File: src/rtl/if_fetch_unit_pkg.sv
// Shared pipeline definitions: fetch FSM states, NOP word and PC helpers.
// Reused by the IF/ID and ID stages.
package if_fetch_unit_pkg;

    typedef enum logic [1:0] {
        S_START = 2'd0,
        S_REQ   = 2'd1,
        S_HOLD  = 2'd2,
        S_DROP  = 2'd3
    } fetch_state_t;

    localparam logic [31:0] NOP_WORD = 32'h0000_0000;
    localparam logic [31:0] PC_STEP  = 32'd4;

    function automatic logic [31:0] word_align(input logic [31:0] addr);
        return {addr[31:2], 2'b00};
    endfunction

endpackage

File: src/rtl/if_fetch_unit_if.sv
// Fetch-stage bundle: instruction-memory handshake, pipeline control and IF/ID outputs.
interface if_fetch_unit_if;
    logic        imem_req_o;
    logic [31:0] imem_addr_o;
    logic        imem_ready_i;
    logic [31:0] imem_rdata_i;
    logic        stall_i;
    logic        redirect_i;
    logic [31:0] redirect_pc_i;
    logic [31:0] PCp4_o;
    logic [31:0] Instr_o;
    logic        valid_o;

    modport master (
        output imem_req_o, imem_addr_o, PCp4_o, Instr_o, valid_o,
        input  imem_ready_i, imem_rdata_i, stall_i, redirect_i, redirect_pc_i
    );

    modport slave (
        input  imem_req_o, imem_addr_o, PCp4_o, Instr_o, valid_o,
        output imem_ready_i, imem_rdata_i, stall_i, redirect_i, redirect_pc_i
    );
endinterface

File: src/rtl/if_fetch_unit_skid_buf.sv
// One-entry skid buffer parking a fetched word and its PC+4 while decode stalls.
module if_skid_buf
    import if_fetch_unit_pkg::*;
(
    input  logic        clk,
    input  logic        reset,
    input  logic        load,
    input  logic        unload,
    input  logic        clear,
    input  logic [31:0] load_data,
    input  logic [31:0] load_pcp4,
    output logic [31:0] data,
    output logic [31:0] pcp4,
    output logic        valid
);

    always_ff @(posedge clk or negedge reset) begin
        if (!reset) begin
            valid <= 1'b0;
            data  <= NOP_WORD;
            pcp4  <= '0;
        end else if (clear) begin
            valid <= 1'b0;
        end else if (load) begin
            valid <= 1'b1;
            data  <= load_data;
            pcp4  <= load_pcp4;
        end else if (unload) begin
            valid <= 1'b0;
        end
    end

endmodule

File: src/rtl/if_fetch_unit.sv
// Instruction fetch stage: PC sequencing, memory handshake, stall skid and redirect flush.
module if_fetch_unit
    import if_fetch_unit_pkg::*;
#(
    parameter logic [31:0] RESET_PC = 32'h0000_0000
) (
    input  logic            clk,
    input  logic            reset,
    if_fetch_unit_if.master bus
);

    fetch_state_t state, state_nxt;
    logic [31:0]  pc_q;
    logic [31:0]  drop_addr_q;
    logic [31:0]  pc_plus4;

    logic redir, deliver_mem, park, unpark, bubble, advance, capture_drop;

    logic [31:0] skid_data, skid_pcp4;
    logic        skid_valid;

    assign pc_plus4 = pc_q + PC_STEP;

    always_ff @(posedge clk or negedge reset) begin
        if (!reset) state <= S_START;
        else        state <= state_nxt;
    end

    always_comb begin
        state_nxt = state;
        unique case (state)
            S_START: state_nxt = S_REQ;
            S_REQ: begin
                if (bus.redirect_i)
                    state_nxt = bus.imem_ready_i ? S_REQ : S_DROP;
                else if (bus.imem_ready_i && bus.stall_i)
                    state_nxt = S_HOLD;
            end
            S_HOLD: begin
                if (bus.redirect_i || !bus.stall_i)
                    state_nxt = S_REQ;
            end
            S_DROP: begin
                if (bus.imem_ready_i)
                    state_nxt = S_REQ;
            end
            default: state_nxt = S_START;
        endcase
    end

    // The address of a request being dropped is held so the bus stays stable
    // until memory answers, even though pc_q already points at the target.
    always_comb begin
        bus.imem_req_o  = (state == S_REQ) || (state == S_DROP);
        bus.imem_addr_o = (state == S_DROP) ? drop_addr_q : word_align(pc_q);
        redir        = bus.redirect_i && (state != S_START);
        deliver_mem  = (state == S_REQ) && !redir && bus.imem_ready_i && !bus.stall_i;
        park         = (state == S_REQ) && !redir && bus.imem_ready_i && bus.stall_i;
        unpark       = (state == S_HOLD) && !redir && !bus.stall_i;
        bubble       = (state == S_REQ) && !redir && !bus.imem_ready_i && !bus.stall_i;
        advance      = deliver_mem || park;
        capture_drop = redir && (state == S_REQ) && !bus.imem_ready_i;
    end

    always_ff @(posedge clk or negedge reset) begin
        if (!reset) begin
            pc_q        <= word_align(RESET_PC);
            drop_addr_q <= '0;
            bus.PCp4_o  <= '0;
            bus.Instr_o <= NOP_WORD;
            bus.valid_o <= 1'b0;
        end else begin
            if (redir)        pc_q <= word_align(bus.redirect_pc_i);
            else if (advance) pc_q <= pc_plus4;

            if (capture_drop) drop_addr_q <= word_align(pc_q);

            if (redir || bubble) begin
                bus.valid_o <= 1'b0;
            end else if (deliver_mem) begin
                bus.Instr_o <= bus.imem_rdata_i;
                bus.PCp4_o  <= pc_plus4;
                bus.valid_o <= 1'b1;
            end else if (unpark) begin
                bus.Instr_o <= skid_data;
                bus.PCp4_o  <= skid_pcp4;
                bus.valid_o <= skid_valid;
            end
        end
    end

    if_skid_buf u_skid (
        .clk       (clk),
        .reset     (reset),
        .load      (park),
        .unload    (unpark),
        .clear     (redir),
        .load_data (bus.imem_rdata_i),
        .load_pcp4 (pc_plus4),
        .data      (skid_data),
        .pcp4      (skid_pcp4),
        .valid     (skid_valid)
    );

endmodule

File: src/flat_wrapper.sv
// flat-port wrapper written by rule: the top's interface ports become plain ports
module if_fetch_unit_flat import if_fetch_unit_pkg::*;
#(
    parameter logic [31:0] RESET_PC = 32'h0000_0000
)
  (clk, reset, bus_imem_req_o, bus_imem_addr_o, bus_PCp4_o, bus_Instr_o, bus_valid_o, bus_imem_ready_i, bus_imem_rdata_i, bus_stall_i, bus_redirect_i, bus_redirect_pc_i);
  if_fetch_unit_if bus_i ();
  input  logic clk;
  input  logic reset;
  output wire logic [$bits(bus_i.imem_req_o)-1:0] bus_imem_req_o;
  output wire logic [$bits(bus_i.imem_addr_o)-1:0] bus_imem_addr_o;
  output wire logic [$bits(bus_i.PCp4_o)-1:0] bus_PCp4_o;
  output wire logic [$bits(bus_i.Instr_o)-1:0] bus_Instr_o;
  output wire logic [$bits(bus_i.valid_o)-1:0] bus_valid_o;
  input wire logic [$bits(bus_i.imem_ready_i)-1:0] bus_imem_ready_i;
  input wire logic [$bits(bus_i.imem_rdata_i)-1:0] bus_imem_rdata_i;
  input wire logic [$bits(bus_i.stall_i)-1:0] bus_stall_i;
  input wire logic [$bits(bus_i.redirect_i)-1:0] bus_redirect_i;
  input wire logic [$bits(bus_i.redirect_pc_i)-1:0] bus_redirect_pc_i;
  assign bus_imem_req_o = bus_i.imem_req_o;
  assign bus_imem_addr_o = bus_i.imem_addr_o;
  assign bus_PCp4_o = bus_i.PCp4_o;
  assign bus_Instr_o = bus_i.Instr_o;
  assign bus_valid_o = bus_i.valid_o;
  assign bus_i.imem_ready_i = bus_imem_ready_i;
  assign bus_i.imem_rdata_i = bus_imem_rdata_i;
  assign bus_i.stall_i = bus_stall_i;
  assign bus_i.redirect_i = bus_redirect_i;
  assign bus_i.redirect_pc_i = bus_redirect_pc_i;
  if_fetch_unit #(.RESET_PC(RESET_PC)) u_core (.clk(clk), .reset(reset), .bus(bus_i));
endmodule
File: config.mk
export PLATFORM = ihp-sg13g2
export DESIGN_NAME = if_fetch_unit_flat
export DESIGN_NICKNAME = d
export VERILOG_FILES = /design/src/rtl/if_fetch_unit_pkg.sv /design/src/rtl/if_fetch_unit_if.sv /design/src/rtl/if_fetch_unit_skid_buf.sv /design/src/rtl/if_fetch_unit.sv /design/src/flat_wrapper.sv
export SDC_FILE = /design/constraint.sdc
export NUM_CORES = 1
export LEC_CHECK = 0
export ABC_AREA = 1
export BUFFER_PORTS_ARGS = -buffer_cell sg13g2_buf_2
export CAP_MARGIN = 20
export CORE_ASPECT_RATIO = 1.75
export CORE_UTILIZATION = 25
export DETAILED_ROUTE_END_ITERATION = 16
export GPL_TIMING_DRIVEN = 0
export PLACE_DENSITY = 0.51
export SYNTH_ARGS = -nofsm -noshare
export SYNTH_HDL_FRONTEND = slang
export SYNTH_SLANG_ARGS = --single-unit
File: constraint.sdc
create_clock -name clk -period 2.5 [get_ports clk]
set_clock_uncertainty 0.05 [all_clocks]
set_input_delay 0.25 -clock clk [delete_from_list [all_inputs] [get_ports clk]]
set_output_delay 0.25 -clock clk [all_outputs]
set_load 0.01 [all_outputs]
==> results of run 1 <==
## worst paths after layout
check | to | startpoint | cells after the start | slack, ns
setup / recovery | u_core.u_skid.pcp4[10]$_DFFE_PN0P_ | u_core.state[0]$_DFFE_PN0P_ | 13 | 0.19
hold / removal | u_core.pc_q[22]$_DFFE_PN0P_ | bus_redirect_pc_i[22] | 3 | 0.10
setup reg to reg | u_core.u_skid.pcp4[10]$_DFFE_PN0P_ | u_core.state[0]$_DFFE_PN0P_ | 13 | 0.19
hold reg to reg | u_core.drop_addr_q[30]$_DFFE_PN0P_ | u_core.drop_addr_q[30]$_DFFE_PN0P_ | 2 | 0.24
max in group asynchronous | u_core.bus.Instr_o[0]$_DFFE_PN0P_ | reset | 6 | 1.06
min in group asynchronous | u_core.u_skid.pcp4[19]$_DFFE_PN0P_ | reset | 3 | 0.49
## power by group
group          switching, mW  total [mW]  internal [mW]
sequential             0.501        6.52           6.02
combinational           1.76        3.02           1.26
clock                   1.13        3.98           2.84
## cell usage in the layout, fill, tap and decap left out, drive strengths merged
cell,netlist,routed
tielo,1,4
nand3b,1,1
a21oi,74,74
nand3,24,24
buf,57,348
xnor2,16,16
nor2,62,62
nor2b,6,6
nor3,12,12
and2,1,1
nand2b,3,3
nand2,105,105
dfrbpq,188,188
xor2,1,1
nand4,3,3
o21ai,106,106
a21o,11,11
a22oi,72,72
inv,83,87
mux2,37,37
a221oi,1,1
## cell type report
cell class / count / area share (%)
clock buffers: 49 / 11.31
plain buffers: 57 / 2.261
inverters: 83 / 2.326
repair buffers: 242 / 10.47
tie cells: 4 / 0.1477
multi-input cells: 535 / 26.53
flip-flops and latches: 188 / 46.85
clock inverters: 4 / 0.1108
## timing repair
item | 4_1_cts | 5_1_grt
endpoints found under the setup margin | 48 | 74
gates cloned | 0 | 0
setup buffers | 0 | 0
resized for setup | 2 | 6
## tightest hold or removal path, delay by kind of cell
family	cells	cell delay, ns
AND/OR/NAND/NOR	2	0.09
buffers and inverters	1	0.06
## metrics by stage
| step | setup TNS (ns) | power [mW] | cells |
|---|---|---|---|
| after floorplan | 0 | 8.076 | 867 |
| after global placement | -88.09 | 9.475 | 1027 |
| after global routing | 0 | 14.15 | 1162 |
| final | 0 | 13.52 | 1162 |
| after detailed placement | -8.605 | 9.606 | 1109 |
| after CTS | 0 | 13.64 | 1162 |
## routing by layer
| metal | global-route usage, % | vias up | wire (um) |
|---|---|---|---|
| Metal5 | 0 | - | 0 |
| Metal2 | 16.99 | 3549 | 22700 |
| Metal1 | - | 3691 | - |
| Metal4 | 0.07921 | 0 | 592 |
| Metal3 | 10.68 | 99 | 18680 |
## logic make-up after synthesis
group           share of synthesized area, %
compound gates                         16.76
mux                                    4.381
xor+xnor                               1.610
buf+inv                                5.872
simple gates                           11.24
other cells                          0.04736
flops                                  60.10
## flip-flops by register name, summed over array words and instances (netlist names)
signal               cells
u_core.bus.Instr_o      32
u_core.u_skid.data      32
u_core.bus.PCp4_o       30
u_core.drop_addr_q      30
u_core.pc_q             30
u_core.u_skid.pcp4      30
u_core.state             2
u_core.bus.valid_o       1
u_core.u_skid.valid      1
==> impl_metrics.toml, run 1 <==
[sta]
report.final.slew_viol_count = 0
rsz0062_at_grt = "no"
fin_crit_ns = 2.313
drv_fanout = 1
max_freq_ghz = 0.4324
hold_ws_ns = 0.1049
hold_viol = 0
worst_slack_ns = 0.1872
final.period_utilization_pct = 92.51
max-slew-margin-rel_pct = 82.63
finalSetupViolCount = 0
worst_pin_slew_ns = 0.4354

[synth]
synthTopCellsByArea = "dfrbpq_1 60%, o21ai_1 6.3%, a22oi_1 5.1%"
synth_cell_types = 27
syn_area_um2 = 15330
ys.flop_type = "dfrbpq_1"
synth_most_common_cell = "dfrbpq_1"
ys_ff_latch = 188
synthCells = 864
synth.avg_cell_area_um2 = 17.74
synth_top_area_cell = "dfrbpq_1"
yosysSeqAreaShare_pct = 60.10
yosysWarnings = 1
synth_top_area_share_pct = 60.10
ys_top_cells_by_count = "188 x dfrbpq_1, 106 x o21ai_1, 101 x nand2_1"

[finish]
fin_area_um2 = 19660
final_util_pct = 32.38
regArea_um2 = 9210
multi_input_area_um2 = 5215
area_growth_pct = 28.24
drive_gt1_share_pct = 20.05
antenna_cells = 0
layout.nets = 1229
nFillCells = 3986

[global_routing]
grt_overflow = 0
grt_max_degree = 17
grt_usage_pct = 6.807
grt_pass1_wl_um = 59440
grt_pass1_vias = 7742
antenna_found_initial = 0

[place]
dp_hpwl_um = 33160
placed_area_um2 = 17400
port_buffers = 160
place_congestion = 0.5006
pre_cts_ws_ns = -0.2198

[die]
die_h_um = 362.6
chipWidth_um = 222.2
rows = 86
io_pins = 167
floorplan.initialDensity_pct = 25.25
tap-cell-count = 0
core_um2 = 60700
die_area_um2 = 80550

[routing]
drt_iter0_drc = 306
avgViaCountPerCell = 6.316
drt_wl_total_um = 41980
via_count = 7339
drcViolationCount = 0
wire_per_inst_um = 36.13
ant_nets = 0
firstDrtPassIters = 4

[worst_hold_path]
hold_path_class = "input port to register"

[setup_path]
cp-start-kind = "register"
critPathSlowestCell = "buf_1"
critPathMaxFanout = 8
criticalPathCategory = "register to register"
crit_required_ns = 2.61
cpLargestDelayFamily = "buffers and inverters"
cpMostUsedCell = "buf_1"
end_kind = "register"
slowest_delay_ns = 0.26
crit_chain = "inv_1 > nor3_1 > inv_1 > nor2_2 > inv_1 > buf_1 > buf_1 > nor2_1 > buf_2 > buf_2 > buf_1 > buf_1 > a21oi_1"
worst_ep_arrival_time_ns = 2.43
path_buf_inv = 9

[run_status]
status = "finished, violations left"
violations = "max-fanout violations"

[power]
peakVddDrop_mv = 8.921
leakage_nw = 2690
power_density_nw_per_um2 = 687.7

[cts]
h-tree-depth = 5
clockBufferDepth = 3
cts.sinks = 188
cts_root_buffer = "buf_16"
clk_pin_slew_ns = 0.02
cts_tree = "done"
clkLatencyLatePin_ns = 0.30
cts_hold_buf = 0
cts_made_buffers = 49

[job]
cap_violations = 0
(Power assumes the default switching activity.)
==> run 2, diff against run 1 <==
clock period = 2.4 ns   (was 2.5 ns; I/O delays follow)
==> run 2 against run 1 <==
Compared with the run above:
- the flow still finishes with violations (max-fanout violations)
- flip-flop and latch count is the same
- critical path type unchanged
- largest power group unchanged
- largest cell class unchanged
- critical endpoint is now u_core.bus.Instr_o[17]$_DFFE_PN0P_
- worst hold slack worse by 0.0096 ns
- sequential share of layout area shrank 0.082 points
- critical path depth increased by 2
- fmax up 5.4%
==> impl_metrics.toml, run 2 (synthesis gave the netlist of run 1 again) <==
[place]
placed_area_um2 = 17400
port_buffers = 160
place_congestion = 0.5006
dp_cells = 1109
dp_hpwl_um = 33160
pre_cts_ws_ns = -0.3098

[cts]
cts.sinks = 188
cts_hold_buf = 0
clk_pin_slew_ns = 0.02
h-tree-depth = 5
cts_root_buffer = "buf_16"
clkLatencyLatePin_ns = 0.30
cts_made_buffers = 49
clockBufferDepth = 3
cts_tree = "done"

[global_routing]
grt_overflow = 0
grt_usage_pct = 6.807
grt_max_degree = 17
antenna_found_initial = 0
grt_pass1_vias = 7742
grt_pass1_wl_um = 59440

[worst_hold_path]
hold_path_class = "input port to register"

[sta]
report.final.slew_viol_count = 0
final.period_utilization_pct = 91.45
finalSetupViolCount = 0
worst_pin_slew_ns = 0.4005
max_freq_ghz = 0.4556
max-slew-margin-rel_pct = 84.03
worst_slack_ns = 0.2051
rsz0062_at_grt = "no"
hold_viol = 0
fin_crit_ns = 2.195
setup_tns_ns = 0
drv_fanout = 1
hold_ws_ns = 0.09532

[finish]
top_regs = "u_core.bus.Instr_o x32, u_core.u_skid.data x32"
layout.nets = 1233
antenna_cells = 0
final_cell_mix = "188 x dfrbpq_1, 170 x buf_2, 129 x buf_1"
layout_commonest_cell = "dfrbpq_1"
fin_area_um2 = 19690
layoutNonFillerInstCount = 1166
area_growth_pct = 28.47
drive_gt1_share_pct = 20.24

[run_status]
violations = "max-fanout violations"
status = "finished, violations left"

[routing]
wire_per_inst_um = 35.99
via_count = 7340
drcViolationCount = 0
firstDrtPassIters = 4
metal4WireLength_um = 769
metal2Wirelength_um = 22550
drt_wl_total_um = 41960
ant_nets = 0
drt_iter0_drc = 332
avgViaCountPerCell = 6.295
metal3_length_um = 18640

[job]
cap_violations = 0

[die]
die_area_um2 = 80550
io_pins = 167
core_um2 = 60700
die_h_um = 362.6
rows = 86
tap-cell-count = 0
chipWidth_um = 222.2
floorplan.initialDensity_pct = 25.25

[setup_path]
criticalPathCategory = "register to register"
crit_chain = "inv_1 > nor3_1 > inv_1 > nor2_2 > inv_1 > nor2_1 > buf_1 > buf_2 > nor2_1 > buf_1 > buf_1 > inv_2 > buf_1 > buf_1 > o21ai_1"
slowest_delay_ns = 0.22
cp-start-kind = "register"
crit_required_ns = 2.52
critPathSlowestCell = "dfrbpq_1"
path_buf_inv = 10
worst_ep_arrival_time_ns = 2.31
cpLargestDelayFamily = "buffers and inverters"
cpMostUsedCell = "buf_1"
critPathMaxFanout = 8
end_kind = "register"

[power]
leakage_nw = 2687
peakVddDrop_mv = 9.302
power_density_nw_per_um2 = 715.2
-- run 2: final timing paths --
path / start / endpoint / slack (ns) / cells after the start
setup / recovery: u_core.state[0]$_DFFE_PN0P_ / u_core.bus.Instr_o[17]$_DFFE_PN0P_ / 0.21 / 15
hold / removal: bus_redirect_pc_i[22] / u_core.pc_q[22]$_DFFE_PN0P_ / 0.1 / 3
setup reg to reg: u_core.state[0]$_DFFE_PN0P_ / u_core.bus.Instr_o[17]$_DFFE_PN0P_ / 0.21 / 15
hold reg to reg: u_core.drop_addr_q[23]$_DFFE_PN0P_ / u_core.drop_addr_q[23]$_DFFE_PN0P_ / 0.24 / 2
max in group asynchronous: reset / u_core.bus.Instr_o[0]$_DFFE_PN0P_ / 0.98 / 6
min in group asynchronous: reset / u_core.u_skid.pcp4[19]$_DFFE_PN0P_ / 0.47 / 3
-- run 2: cell type report --
type	count	area, um2
timing repair buffer	246	2092
fill	3989	41010
multi-input combinational	535	5215
clock inverter	4	21.77
sequential	188	9210
buffer	57	444.5
clock buffer	49	2223
tie	4	29.03
inverter	83	457.2
-- run 2: timing repair --
| item | 4_1_cts | 5_1_grt |
|---|---|---|
| resized for setup | 6 | 5 |
| pin swaps | 0 | 2 |
| setup buffers | 0 | 4 |
| endpoints found under the setup margin | 75 | 85 |
-- run 2: worst min-delay path, cell delays in order --
cell     delay (ns)
buf_2          0.06
nand2_1        0.04
nand3_1        0.06
-- run 2: per-layer routing --
metal	part of all wire, %	up-vias	global-route usage, %
Metal1	-	3704	-
Metal5	0	-	0
Metal4	1.8	0	0.07921
Metal3	44	116	10.68
Metal2	54	3520	16.99
-- run 2: where the power goes --
group	switching, mW	internal (mW)	total, mW
combinational	1.83	1.32	3.15
clock	1.18	2.96	4.15
sequential	0.523	6.27	6.79
-- run 2: through the flow --
step / utilization [%] / power (mW)
after global placement: 27.68 / 9.869
final: 32.44 / 14.08
after CTS: 32.38 / 14.21
after global routing: 32.44 / 14.75
after floorplan: - / 8.412
after detailed placement: 28.66 / 10.01
==> run 3, diff against run 2 <==
CORE_UTILIZATION = 56   (was 25)
PLACE_DENSITY = 0.91   (was 0.51)
SYNTH_HIERARCHICAL = 1   (was unset)
==> run 3 against run 2 <==
Compared with the run above:
- the run ends with max-fanout violations, negative setup slack unresolved
- area after synthesis up 5.7%
- sequential share of layout area down 0.94 points
- count of clock-buffer cells in the layout up 1
- global-route usage up 7.3 points
- cell count up 16%
- critical path depth up 4
- sequential power up 3%
- largest cell class unchanged
==> impl_metrics.toml, run 3 <==
[synth]
ys_ff_latch = 192
syn_area_um2 = 16200
synth_top_area_share_pct = 58.06
synth_top_area_cell = "dfrbpq_1"
yosysSeqAreaShare_pct = 58.06
synthTopCellsByArea = "dfrbpq_1 58%, nand2_1 9.1%, o21ai_1 5.7%"
ys.flop_type = "dfrbpq_1"
synthCells = 995
synth_most_common_cell = "nand2_1"
synth_cell_types = 23
ys_top_cells_by_count = "203 x nand2_1, 192 x dfrbpq_1, 106 x inv_1"
synth.avg_cell_area_um2 = 16.28
yosysWarnings = 5

[finish]
multi_input_area_um2 = 5617
final_util_pct = 71.85
area_growth_pct = 26.75
fin_area_um2 = 20540
layout.nets = 1428
antenna_cells = 0
final_cell_mix = "198 x nand2_1, 190 x buf_2, 189 x dfrbpq_1"
layout_commonest_cell = "nand2_1"
nFillCells = 1158
regArea_um2 = 9411
drive_gt1_share_pct = 20.99

[cts]
clkLatencyLatePin_ns = 0.37
cts_made_buffers = 49
cts.sinks = 192
cts_root_buffer = "buf_8"
clockBufferDepth = 3
h-tree-depth = 5
clk_pin_slew_ns = 0.03
cts_tree = "done"

[setup_path]
r2r-start = "u_core/pc_q[2]$_DFFE_PN0P_"
slowest_delay_ns = 0.20
rrSetupSlack_ns = -0.21
critPathLaunch = "u_core/pc_q[2]$_DFFE_PN0P_"
cpMostUsedCell = "nor3_2"
criticalPathCategory = "register to register"
rr_worst_depth = 19
critPathSlowestCell = "nand4_1"
critPathMaxFanout = 6
end_kind = "register"
crit_required_ns = 2.59
worst_ep_arrival_time_ns = 2.80
crit_chain = "nand3_1 > nor3_2 > nand4_1 > buf_2 > nor3_2 > nand4_1 > nor3_2 > nand4_1 > buf_2 > nor3_2 > nand4_1 > buf_4 > nor3_2 > buf_8 > nand3_1 > buf_2 > and2_1 > nand3_1 > nand2_1"
cp-start-kind = "register"
r2r_end = "u_core/u_skid/pcp4[30]$_DFFE_PN0P_"

[sta]
report.final.slew_viol_count = 0
fin_crit_ns = 2.607
drv_fanout = 1
hold_viol = 0
max-slew-margin-rel_pct = 88.68
max_freq_ghz = 0.3836
finalSetupViolCount = 20
worst_slack_ns = -0.2068
final.period_utilization_pct = 108.6
rsz0062_at_grt = "yes"
worst_pin_slew_ns = 0.2838

[die]
tap-cell-count = 0
floorplan.initialDensity_pct = 56.69
rows = 59
chipWidth_um = 163.6
core_um2 = 28580
die_area_um2 = 42530
die_h_um = 260.0
io_pins = 167

[worst_hold_path]
hold_path_class = "input port to register"
min_from = "bus_imem_rdata_i[14]"
hold_depth = 3
min_to = "u_core/u_skid/data[14]$_DFFE_PN0P_"

[routing]
ant_nets = 0
drt_wl_total_um = 45070
drt_iter0_drc = 954
wire_per_inst_um = 33.18
firstDrtPassIters = 5
via_count = 9324
drcViolationCount = 0
avgViaCountPerCell = 6.866

[global_routing]
grt_pass1_vias = 9004
antenna_found_initial = 0
grt_overflow = 0
grt_max_degree = 17
grt_usage_pct = 14.14
grt_pass1_wl_um = 67530

[place]
port_buffers = 162
place_congestion = 0.5257
placed_area_um2 = 18400
dp_hpwl_um = 32310

[power]
power_density_nw_per_um2 = 654.5
leakage_nw = 680.2
peakVddDrop_mv = 9.373

[job]
cap_violations = 0

[run_status]
status = "finished, violations left"
violations = "max-fanout violations, negative setup slack"
==> run 3: cell count changes after synthesis, sizes merged, moves of 6 or more <==
cell	delta
inv	+24
nor3	-6
mux2	-37
nand2	+100
a21oi	-8
buf	+11
nand3	+54
nor2	-6
==> run 3: area by class of cell <==
type	count	area share [%]
sequential	192	45.83
multi-input combinational	627	27.35
inverter	107	2.968
tie	4	0.1414
timing repair buffer	310	13.18
clock buffer	50	7.359
buffer	68	3.172
==> run 3: worst max-delay path, delay by kind of cell (launching register included) <==
family,cells,cell delay [ns]
DFF,1,0.19
and+or+nand+nor,14,1.67
buffers and inverters,5,0.58
==> run 3: routing by layer <==
| layer | routed length [um] | part of all wire, % | up-vias | track usage, % |
|---|---|---|---|---|
| Metal1 | - | - | 4207 | - |
| Metal2 | 21740 | 48 | 4385 | 36.81 |
| Metal3 | 17140 | 38 | 718 | 18.48 |
| Metal4 | 6130 | 14 | 14 | 3.315 |
| Metal5 | 57 | 0.13 | - | 0 |
==> run 3: repair_timing <==
item | CTS | global route
endpoints found under the hold margin | 11 | 0
endpoints found under the setup margin | 41 | 121
setup buffers | 42 | 14
hold buffers | 11 | 0
resized for setup | 10 | 30
pin swaps | 14 | 24
==> run 3: cells by family (layout without fill, tap and decap cells) <==
logic type                Yosys count  in the layout  share of synthesized area (%)
and+or+nand+nor                   355            355                          17.29
other                               1              4                        0.04480
buffers and inverters             175            535                          7.650
AOI/OAI and AO/OA                 254            254                          15.34
DFF                               192            192                          58.06
xor gates and xnor gates           18             18                          1.613
==> run 3: worst max path at each step <==
stage                                                     to  slack [ns]  depth (start not counted)
final                     u_core/u_skid/pcp4[30]$_DFFE_PN0P_       -0.21                         19
after detailed placement  u_core/u_skid/pcp4[31]$_DFFE_PN0P_       -0.90                         15
after CTS                 u_core/u_skid/pcp4[31]$_DFFE_PN0P_       -0.14                         19
after floorplan           u_core/u_skid/pcp4[31]$_DFFE_PN0P_       -0.15                         15
after global routing      u_core/u_skid/pcp4[31]$_DFFE_PN0P_       -0.35                         19
after global placement    u_core/u_skid/pcp4[31]$_DFFE_PN0P_       -0.80                         15
==> run 3: stage by stage <==
| stage | hold WS, ns | total power [mW] | std cells | setup WS, ns | setup TNS, ns |
|---|---|---|---|---|---|
| global route | 0.0009703 | 13.99 | 1358 | -0.3464 | -5.650 |
| detailed placement | 0.2281 | 10.23 | 1257 | -0.8953 | -14.75 |
| global placement | 0.2250 | 9.935 | 1160 | -0.8012 | -88.68 |
| CTS | 0.0003685 | 13.28 | 1360 | -0.1353 | -1.051 |
| finish | 0.01511 | 13.44 | 1358 | -0.2068 | -1.949 |
| floorplan | 0.2147 | 8.601 | 998 | -0.1453 | -0.3813 |
==> run 3: where the power goes <==
group | switching (mW) | total (mW) | internal (mW)
combinational | 2.14 | 3.48 | 1.34
sequential | 0.598 | 6.98 | 6.38
clock | 0.994 | 2.98 | 1.98
total | 3.74 | 13.4 | 9.70
